==> config.mk <==
export PLATFORM = ihp-sg13g2
export DESIGN_NAME = mul4_seq
export DESIGN_NICKNAME = d
export VERILOG_FILES = /design/src/rtl/mul4_seq.sv
export SDC_FILE = /design/constraint.sdc
export NUM_CORES = 1
export LEC_CHECK = 0
export BUFFER_PORTS_ARGS = -buffer_cell sg13g2_buf_4
export CORE_MARGIN = 35
export CORE_UTILIZATION = 58
export CTS_BUF_LIST = sg13g2_buf_8
export DETAILED_ROUTE_END_ITERATION = 16
export HOLD_SLACK_MARGIN = 0.08
export PLACE_DENSITY = 0.94
export RECOVER_POWER = 50
export SYNTH_ARGS = -nofsm -noshare
export SYNTH_HDL_FRONTEND = slang
export SYNTH_SLANG_ARGS = --single-unit
export TNS_END_PERCENT = 30
==> constraint.sdc <==
create_clock -name clk -period 1.65 [get_ports clk]
set_clock_uncertainty 0.15 [all_clocks]
set_input_delay 0.0825 -clock clk [delete_from_list [all_inputs] [get_ports clk]]
set_output_delay 0.0825 -clock clk [all_outputs]
set_load 0.02 [all_outputs]
==> src/rtl/mul4_seq.sv <==
// Sequential 4x4 shift-and-add multiplier that shares one 4-bit add/sub unit.
// Signed mode subtracts on the final step so that the multiplier MSB weighs -8.

module add_sub_4 (
  input  logic [3:0] a,
  input  logic [3:0] b,
  input  logic       sub_or_add,
  output logic [3:0] result,
  output logic       carry,
  output logic       overflow
);

  logic [3:0] b_eff;
  logic [4:0] c;

  // Ripple-carry adder; subtraction is a + ~b + 1.
  always_comb begin
    b_eff = b ^ {4{sub_or_add}};
    c = '0;
    c[0] = sub_or_add;
    result = '0;
    for (int i = 0; i < 4; i++) begin
      result[i] = a[i] ^ b_eff[i] ^ c[i];
      c[i+1]    = (a[i] & b_eff[i]) | (a[i] & c[i]) | (b_eff[i] & c[i]);
    end
    carry    = c[4];
    overflow = c[4] ^ c[3];
  end

endmodule

module mul4_seq (
  input  logic       clk,
  input  logic       rst,
  input  logic       start,
  input  logic       signed_mode,
  input  logic [3:0] multiplicand,
  input  logic [3:0] multiplier,
  output logic       busy,
  output logic       done,
  output logic [7:0] product,
  output logic       product_zero
);

  typedef enum logic [1:0] {IDLE, RUN, DONE} state_t;

  state_t     state, state_next;
  logic [3:0] acc, q, m;
  logic       sm;
  logic [1:0] cnt;
  logic       accept;
  logic       last_step;

  logic [3:0] add_b;
  logic       add_sub;
  logic [3:0] add_result;
  logic       add_carry;
  logic       add_overflow;
  logic       msb_in;
  logic [7:0] shifted;

  assign last_step = (cnt == 2'd3);
  assign add_b     = q[0] ? m : 4'b0000;
  assign add_sub   = sm & last_step & q[0];

  add_sub_4 u_add_sub (
    .a          (acc),
    .b          (add_b),
    .sub_or_add (add_sub),
    .result     (add_result),
    .carry      (add_carry),
    .overflow   (add_overflow)
  );

  // In signed mode the 5th bit is the true sign of the sum, not the carry.
  assign msb_in  = sm ? (add_result[3] ^ add_overflow) : add_carry;
  assign shifted = {msb_in, add_result, q[3:1]};

  always_ff @(posedge clk) begin
    if (rst) state <= IDLE;
    else     state <= state_next;
  end

  always_comb begin
    state_next = state;
    accept     = 1'b0;
    case (state)
      IDLE: begin
        if (start) begin
          accept     = 1'b1;
          state_next = RUN;
        end
      end
      RUN: begin
        if (last_step) state_next = DONE;
      end
      DONE: begin
        if (start) begin
          accept     = 1'b1;
          state_next = RUN;
        end else begin
          state_next = IDLE;
        end
      end
      default: state_next = IDLE;
    endcase
  end

  always_ff @(posedge clk) begin
    if (rst) begin
      acc     <= '0;
      q       <= '0;
      m       <= '0;
      sm      <= 1'b0;
      cnt     <= '0;
      product <= '0;
    end else if (accept) begin
      acc <= '0;
      q   <= multiplier;
      m   <= multiplicand;
      sm  <= signed_mode;
      cnt <= '0;
    end else if (state == RUN) begin
      {acc, q} <= shifted;
      cnt      <= cnt + 2'd1;
      if (last_step) product <= shifted;
    end
  end

  assign busy         = (state == RUN);
  assign done         = (state == DONE);
  assign product_zero = (product == 8'h00);

endmodule

==> impl_results.md, run 1 <==
* Outcome: completed
* Gr ovfl total at 0
* Final hold vios at 0
* CTS tree: built
* Area grow syn2layout at 27.9%
* Worst rel slew slack at 85.3%
* Psw at 235 uW
* Area fraction in compound gates after synthesis at 11.5%
* Boundary Pins at 23
* TritonCTS buffer count at 5
* Initial antenna violation count at 0
* Setup Viol. Count Final at 0
* Xor and xnor area share after synthesis at 7.91%
* Starting density of the core at 64.1%
* Final WS setup at 0.110 ns
* Synth Cell Area at 2570 um^2
* IO buf count at 22
* Clk root buf: buf_8
* Mapped Cells at 170
* Antenna Nets Post-Route at 0
* Fin. max-slew vios at 0
* Clock Latency Late Sink at 0.15 ns
* FF-to-FF setup slack at 0.11 ns
* First-pass DRT Iterations at 4
* Largest stage delay on the critical path at 0.24 ns
* Pwr per Cell Area at 414 nW/um^2
* CP arrival at 1.40 ns
* Period utilization at 93.3%
* Crit-path cells: and3_2 > mux2_2 > xnor2_1 > nor2_1 > mux2_1 > nand2_1 > a21oi_1
* Mux share of post-synthesis cell area at 2.19%
* Post-route DRC violation count at 0
* Post-Syn Area per Cell at 15.1 um^2
* Sequential area share after synthesis at 47.7%
* CP required at 1.51 ns
* Largest net degree at the start of global routing at 9
* GR peak layer: Metal2
* Critical-path maximum fanout at 6
* Vias at 1,423
* CTS clk-pin slew, worst paths at 0.03 ns
* Clock network power share at 28.4%
* First-pass GRT wire length at 9.34 mm
* Worst setup EP type: flop
* Min-delay worst type: input pin to flop
* F_max at 650 MHz
* Overall global routing resource usage at 4.60%
* Share of layout cells above drive strength 1 at 8.90%
* RSZ-0062 raised after global routing: false
* Post-synth top area share at 47.7%
* Most common cell in the netlist: nand2_1
* Num tapcells at 0
* Final nets at 247
* Worst slew pin tran at 0.370 ns
* FF+latch count, synth at 25
* Die Area at 18,600 um^2
* Metal4 usage at 0.172%
* Largest family of logic cells by synthesized area: simple AND/OR/NAND/NOR gates
* Ys flop type: dfrbpq_1
* Count of different cell masters after synthesis at 29
* Max-cap viol count at 0
* Gate power share at 8.1%
* Htree depth at 2
* Maximum buffer depth of the clock tree at 2
* Area leader, netlist: dfrbpq_1
* Simple-gate portion of the synthesized area at 27.4%
* Pint at 1.13 mW
* Critical path class: flop to flop
* Max VDD drop at 5.48 mV
* Total wire length at 6.10 mm
* Die W at 137 um
* Lkg Pwr at 69.9 nW
* Final Wtd Congestion at 0.501
* Switch share at 17.2%
* Synth area leaders: dfrbpq_1 48%, nand2_1 9.0%, a21oi_1 7.4%
* Setup WS pre-CTS at 0.165 ns
* Detailed Place HPWL at 4.46 mm
* Setup TNS at 0 ns
* Sequential share of power at 63.5%
* TritonCTS Sinks at 25
* Tot Pwr at 1.36 mW
* Die height at 137 um
* CP max-delay cell: mux2_2
* Vias per std cell at 6.03
* Max-fanout violation count at 0
* Core Region at 4010 um^2
* Crit start category: flop
* Yosys warns at 1
* Diode count at 0
* Commonest cells in the netlist: 32 x nand2_1, 25 x dfrbpq_1, 21 x a21oi_1
* Wirelength per Cell at 25.9 um
* Starting DRC count in detailed routing at 129
* Rows at 16
* Metal2 Use GR at 12.7%
* Vias in the first global route at 1,321
* Metal3 Resource Use GR at 6.21%
* Min cycle time layout at 1.54 ns
## final timing paths
kind | from | end | cells past startpoint
setup / recovery | cnt[0]$_SDFFE_PP0P_ | acc[2]$_SDFFE_PP0P_ | 7
hold / removal | rst | product[2]$_SDFFE_PP0P_ | 3
setup reg to reg | cnt[0]$_SDFFE_PP0P_ | acc[2]$_SDFFE_PP0P_ | 7
hold reg to reg | product[6]$_SDFFE_PP0P_ | product[6]$_SDFFE_PP0P_ | 2
## state kept, by name, indices dropped and copies added (netlist names)
name     cells
sm           1
cnt          2
acc          4
q            4
m            4
product      8
state        2
## per-layer routing
metal / routed length [um] / part of all wire (%)
Metal3: 2300 / 38
Metal2: 3390 / 56
Metal4: 412 / 6.8
Metal5: 0 / 0
## cell families (layout without fill, tap and decap cells)
| kind of cell | after synthesis | in the layout |
|---|---|---|
| compound gates | 31 | 31 |
| xor+xnor | 14 | 14 |
| buf+inv | 12 | 54 |
| flops | 25 | 25 |
| mux | 3 | 3 |
| other cells | 1 | 25 |
| simple gates | 84 | 84 |
## final cells by class
cell class / count / area, um^2
fill: 144 / 720
timing repair buffer: 40 / 452
tie: 25 / 181
clock inverter: 3 / 16.3
clock buffer: 5 / 118
sequential: 25 / 1230
inverter: 6 / 32.7
multi-input combinational: 132 / 1260
## cell usage in the layout (no fill, tap or decap)
cell	n
nand3b_1	2
buf_8	5
mux2_2	1
nor3_1	5
nor4_1	2
nand3_1	5
dlygate4sd3_1	9
dfrbpq_2	1
xnor2_1	11
dfrbpq_1	24
or2_1	3
a21o_2	1
o21ai_1	7
a21o_1	1
buf_1	20
or2_2	1
inv_1	9
tiehi	25
nand4_1	3
a221oi_1	1
nor2b_1	5
mux2_1	2
and2_1	4
buf_4	11
nand2b_1	2
and3_1	1
nand2_1	32
xor2_1	3
nor2_1	17
and4_1	1
a21oi_1	21
and3_2	1
## power by group through the flow
stage	sequential (mW)	clock (mW)	combinational, mW
floorplan	0.864	0	0.0604
global placement	0.870	0	0.0872
detailed placement	0.871	0	0.0926
CTS	0.863	0.389	0.107
global route	0.866	0.418	0.119
finish	0.865	0.387	0.110
## critical path, delay by kind of cell, from the launching register on
family / cells / cell delay (ns)
muxes: 2 / 0.37
xor gates and xnor gates: 1 / 0.21
and+or+nand+nor: 3 / 0.37
AOI/OAI and AO/OA: 1 / 0.08
DFF: 1 / 0.23
## repair_timing
| action | CTS | global route |
|---|---|---|
| hold endpoints to repair | 9 | 0 |
| setup endpoints to repair | 0 | 4 |
| gates resized for setup | 0 | 1 |
| hold buffers | 9 | 0 |
| setup buffers | 0 | 2 |
## metrics by stage
step | cell area [um^2] | hold slack (ns) | cells | util [%]
6_report | 3290 | 0.107 | 236 | 82.0
5_1_grt | 3290 | 0.116 | 236 | 82.0
4_1_cts | 3350 | 0.0897 | 234 | 83.6
3_5_place_dp | 3070 | 0.106 | 217 | 76.6
3_3_place_gp | 3070 | 0.104 | 217 | 76.6
2_1_floorplan | 2740 | -0.0148 | 194 | -
No activity file was read; power rests on OpenSTA's default activity.
==> run 2: changes to the inputs <==
CORE_UTILIZATION = 56   (was 58)
CTS_BUF_LIST = not set   (was sg13g2_buf_8)
PLACE_DENSITY = 0.91   (was 0.94)
clock period = 1.6 ns   (was 1.65 ns; I/O delays follow)
==> impl_results.md, run 2 (synthesis results as in run 1) <==
* Largest net degree at the start of global routing at 9 (unchanged)
* Area grow syn2layout at 31.0%
* FF-to-FF setup slack at 0.09 ns (-0.02 ns)
* Vias in the first global route at 1,402 (+6.1%)
* Placed Cells at 218 (+0.46%)
* Starting DRC count in detailed routing at 72 (-44%)
* Worst setup EP type: flop
* Initial antenna violation count at 0 (unchanged)
* Worst slew pin tran at 0.301 ns (-0.0683 ns)
* Tot Pwr at 1.21 mW (-11%)
* Antenna Nets Post-Route at 0 (unchanged)
* Boundary Pins at 23 (unchanged)
* Htree depth at 2 (unchanged)
* TritonCTS Sinks at 25 (unchanged)
* First-pass GRT wire length at 8.99 mm (-3.8%)
* Setup Viol. Count Final at 0 (unchanged)
* Max VDD drop at 3.22 mV (-41%)
* Max-fanout violation count at 0 (unchanged)
* CP required at 1.55 ns (+0.04 ns)
* Wirelength per Cell at 23.4 um (-9.3%)
* Overall global routing resource usage at 4.10% (-0.50 points)
* Setup WS pre-CTS at 0.142 ns (-0.0234 ns)
* Die Area at 19,000 um^2 (+1.7%)
* Diode count at 0 (unchanged)
* Min cycle time layout at 1.51 ns (-0.0251 ns)
* Crit start category: flop
* Crit-path cells: nand3_1 > xnor2_1 > and2_1 > nand3_1 > a21o_2 > xnor2_1 > a21o_1
* Setup TNS at 0 ns (unchanged)
* Max-cap viol count at 0 (unchanged)
* Num tapcells at 0 (unchanged)
* Final Wtd Congestion at 0.509 (+1.6%)
* Clk root buf: buf_2
* Period utilization at 94.7% (+1.3 points)
* Starting density of the core at 59.1% (-5.1 points)
* Commonest non-fill, non-tap cell in the layout: nand2_1
* CP arrival at 1.47 ns (+0.07 ns)
* Fin util at 77.4% (-4.6 points)
* TritonCTS buffer count at 5 (unchanged)
* Total wire length at 5.72 mm (-6.2%)
* CTS clk-pin slew, worst paths at 0.08 ns (+0.05 ns)
* Worst rel slew slack at 88.0% (+2.7 points)
* RSZ-0062 raised after global routing: true
* Final hold vios at 0 (unchanged)
* Post-route cell area at 3370 um^2 (+2.4%)
* Gr ovfl total at 0 (unchanged)
* Lkg Pwr at 81.1 nW (+16%)
* Pwr per Cell Area at 360 nW/um^2 (-13%)
* Die height at 138 um (+0.86%)
* Die W at 138 um (+0.86%)
* Maximum buffer depth of the clock tree at 2 (unchanged)
* Vias at 1,419 (-0.28%)
* Fin. max-slew vios at 0 (unchanged)
* Hold slack at 0.167 ns (+0.0600 ns)
* Rows at 17 (+1)
* Critical-path maximum fanout at 4 (-2)
* Critical path class: flop to flop
* Core Region at 4350 um^2 (+8.6%)
* Post-route DRC violation count at 0 (unchanged)
* Largest stage delay on the critical path at 0.24 ns (about the same)
* First-pass DRT Iterations at 4 (unchanged)
* F_max at 660 MHz (+1.7%)
* CTS tree: built
* Min-delay worst type: flop to flop
* IO buf count at 22 (unchanged)
* CP max-delay cell: dfrbpq_1
* Most frequent cells in the layout: 32 x nand2_1, 25 x dfrbpq_1, 25 x tiehi, 21 x a21oi_1
* Non-filler cells, final at 244 (+3.4%)
* Top reg by flops: product
* Outcome: completed
* Clock Latency Late Sink at 0.21 ns (+0.06 ns)
* Vias per std cell at 5.82 (-3.6%)
* Detailed Place HPWL at 4.33 mm (-2.9%)
* Fillcell total at 192 (+33%)
* Share of layout cells above drive strength 1 at 9.43% (+0.53 points)
* Max reg flops at 8 (unchanged)
* Placement Cell Area at 3080 um^2 (+0.24%)
* Final nets at 255 (+3.2%)
* Final WS setup at 0.0855 ns (-0.0249 ns)
==> run 2: changes by cell type in the layout (fill, tap and decap cells not counted), moves of 2 or more <==
cell and delta:
buf_1 -2, buf_2 +5, buf_8 -5, dlygate4sd3_1 +9
==> run 2: cell type report <==
type	instances	area, um^2	share of cell area (%)
repair buffers	48	599	17.8
tie cells	25	181	5.39
clock inverters	3	16.3	0.485
inverters	6	34.5	1.02
flip-flops and latches	25	1220	36.4
clock buffers	5	45.4	1.35
multi-input cells	132	1260	37.6
==> run 2: repair_timing <==
action	4_1_cts	5_1_grt
setup buffers	0	0
hold buffers	17	1
resized for setup	0	2
endpoints found under the hold margin	17	3
setup endpoints to repair	0	3
==> run 2: where the power goes <==
group	switching (mW)	internal [mW]
clock network	0.134	0.0685
logic	0.0650	0.0684
registers	0.0148	0.863
total	0.213	1.00
==> run 2: path summary, 6_finish.rpt <==
check,startpoint,endpoint,depth (start not counted)
max,cnt[1]$_SDFFE_PP0P_,acc[3]$_SDFFE_PP0P_,7
min,product[6]$_SDFFE_PP0P_,product[6]$_SDFFE_PP0P_,2
min reg2reg,product[6]$_SDFFE_PP0P_,product[6]$_SDFFE_PP0P_,2
max reg2reg,cnt[1]$_SDFFE_PP0P_,acc[3]$_SDFFE_PP0P_,7
==> run 2: worst max-delay path, delay by kind of cell, from the launching register on <==
kind / cells / cell delay [ns]
AO/OA/AOI/OAI: 2 / 0.31
XOR/XNOR: 2 / 0.22
flip-flops: 1 / 0.24
AND/OR/NAND/NOR: 3 / 0.48
==> run 2: layer usage <==
metal | up-vias | track usage [%] | wire length, um
Metal5 | - | 0 | 9
Metal4 | 2 | 0.115 | 337
Metal3 | 67 | 6.23 | 2380
Metal2 | 643 | 10.5 | 2990
Metal1 | 707 | - | -
==> run 3: changes to the inputs <==
PLACE_DENSITY = 0.79   (was 0.91)
==> impl_results.md, run 3 (synthesis results as in run 1) <==
* Most frequent cells in the layout: 32 x nand2_1, 25 x dfrbpq_1, 25 x tiehi, 21 x a21oi_1, 19 x buf_1
* Placed Cells at 218 (unchanged)
* Setup WS pre-CTS at 0.156 ns (+0.0147 ns)
* Max-fanout violation count at 0 (unchanged)
* Post-route DRC violation count at 0 (unchanged)
* Fin. max-slew vios at 0 (unchanged)
* Worst setup EP type: flop
* Worst slew pin tran at 0.326 ns (+0.0242 ns)
* Final Wtd Congestion at 0.515 (+1.1%)
* Area grow syn2layout at 29.2%
* Htree depth at 2 (unchanged)
* Crit-path cells: nand3_1 > xnor2_1 > and2_1 > nand3_1 > a21o_2 > nand3b_1 > and4_1
* Final nets at 253 (-0.78%)
* Fillcell total at 190 (-1.0%)
* Hold_sp: q[1]$_SDFFE_PP0P_
* Vias at 1,300 (-8.4%)
* CTS tree: built
* Starting density of the core at 59.1% (unchanged)
* Period utilization at 92.7% (-2.0 points)
* Placement Cell Area at 3080 um^2 (unchanged)
* Diode count at 0 (unchanged)
* Top reg by flops: product
* CP required at 1.54 ns (about the same)
* Max VDD drop at 3.03 mV (-6.1%)
* First-pass GRT wire length at 8.63 mm (-3.9%)
* Rows at 17 (unchanged)
* Largest net degree at the start of global routing at 9 (unchanged)
* Overall global routing resource usage at 3.93% (-0.16 points)
* Wire length on Metal2 at 2.94 mm (-1.7%)
* Critical-path maximum fanout at 5 (+1)
* Core Region at 4350 um^2 (unchanged)
* Antenna Nets Post-Route at 0 (unchanged)
* Die W at 138 um (unchanged)
* Non-filler cells, final at 242 (-0.82%)
* Max-cap viol count at 0 (unchanged)
* Worst reg2reg startpoint: cnt[0]$_SDFFE_PP0P_
* Total wire length at 5.33 mm (-6.8%)
* Critical path class: flop to flop
* Most numerous cell on the critical path: nand3_1
* Max reg flops at 8 (unchanged)
* Gr ovfl total at 0 (unchanged)
* Num tapcells at 0 (unchanged)
* Final hold vios at 0 (unchanged)
* Largest stage delay on the critical path at 0.24 ns (about the same)
* Metal3 wire length at 2.24 mm (-6.1%)
* Worst Setup SP: cnt[0]$_SDFFE_PP0P_
* CP arrival at 1.42 ns (-0.05 ns)
* TritonCTS Sinks at 25 (unchanged)
* TritonCTS buffer count at 5 (unchanged)
* RSZ-0062 raised after global routing: false
* Worst rel slew slack at 87.0% (-0.96 points)
* Detailed Place HPWL at 4.23 mm (-2.5%)
* Min cycle time layout at 1.48 ns (-0.0319 ns)
* CP max-delay cell: dfrbpq_1
* First-pass DRT Iterations at 4 (unchanged)
* IO buf count at 22 (unchanged)
* Post-route cell area at 3320 um^2 (-1.4%)
* Die height at 138 um (unchanged)
* Initial antenna violation count at 0 (unchanged)
* Die Area at 19,000 um^2 (unchanged)
* Min-delay worst type: flop to flop
* CTS clk-pin slew, worst paths at 0.07 ns (about the same)
* Boundary Pins at 23 (unchanged)
* Share of layout cells above drive strength 1 at 8.26% (-1.2 points)
* Lkg Pwr at 84.6 nW (+4.3%)
* Hold slack at 0.170 ns (+0.00256 ns)
* Commonest non-fill, non-tap cell in the layout: nand2_1
* Vias in the first global route at 1,329 (-5.2%)
* Vias per std cell at 5.37 (-7.6%)
* Clock Latency Late Sink at 0.21 ns (about the same)
* Metal4 WL post-DR at 153 um (-55%)
* Clk root buf: buf_2
* F_max at 675 MHz (+2.2%)
* Maximum buffer depth of the clock tree at 2 (unchanged)
* Pwr per Cell Area at 361 nW/um^2 (+0.16%)
* Crit start category: flop
* Starting DRC count in detailed routing at 57 (-21%)
* Final WS setup at 0.117 ns (+0.0319 ns)
* Outcome: completed
* Setup TNS at 0 ns (unchanged)
* Wirelength per Cell at 22.0 um (-6.0%)
* Setup Viol. Count Final at 0 (unchanged)
## run 3: cell count changes in the layout (fill, tap and decap cells not counted)
cell | previous run | this run
buf_1 | 18 | 19
buf_4 | 12 | 11
dlygate4sd3_1 | 18 | 16
inv_1 | 8 | 9
inv_2 | 1 | 0
nand2b_1 | 1 | 2
nand2b_2 | 1 | 0
## run 3: metrics by stage
stage	util, %	power (mW)
after detailed placement	70.7	0.992
after global placement	70.7	0.987
after floorplan	-	0.953
final	76.3	1.20
after global routing	76.3	1.24
after CTS	78.1	1.20
## run 3: final cells by class
type / count / area (um^2) / area share [%]
clock buffers: 5 / 45.4 / 1.37
flip-flops and latches: 25 / 1220 / 36.9
repair buffers: 46 / 559 / 16.8
multi-input cells: 132 / 1260 / 37.9
inverters: 6 / 32.7 / 0.984
clock inverters: 3 / 16.3 / 0.492
tie cells: 25 / 181 / 5.47
## run 3: path summary, 6_finish.rpt
check | endpoint | slack (ns) | cells after the start
setup / recovery | product[7]$_SDFFE_PP0P_ | 0.12 | 7
hold / removal | product[0]$_SDFFE_PP0P_ | 0.17 | 2
setup reg to reg | product[7]$_SDFFE_PP0P_ | 0.12 | 7
hold reg to reg | product[0]$_SDFFE_PP0P_ | 0.17 | 2
## run 3: power by group
part | internal, mW | switching, mW | total (mW)
combinational | 0.0625 | 0.0602 | 0.123
clock | 0.0684 | 0.128 | 0.197
sequential | 0.864 | 0.0152 | 0.879
total | 0.994 | 0.204 | 1.20
## run 3: per-layer routing
layer | track usage (%) | part of all wire, % | vias to the layer above
Metal1 | - | - | 702
Metal2 | 10.2 | 55 | 575
Metal3 | 5.97 | 42 | 23
Metal4 | 0 | 2.9 | 0
Metal5 | 0 | 0 | -
## run 3: timing repair
item,4_1_cts,5_1_grt
hold endpoints to repair,18,0
gates resized for setup,0,0
setup endpoints to repair,0,0
hold buffers,16,0
setup buffers,0,0
## run 3: critical path: cells and delay by family (launching register included)
| kind | cells | cell delay [ns] |
|---|---|---|
| compound gates | 1 | 0.19 |
| xor+xnor | 1 | 0.11 |
| flops | 1 | 0.24 |
| simple gates | 5 | 0.68 |
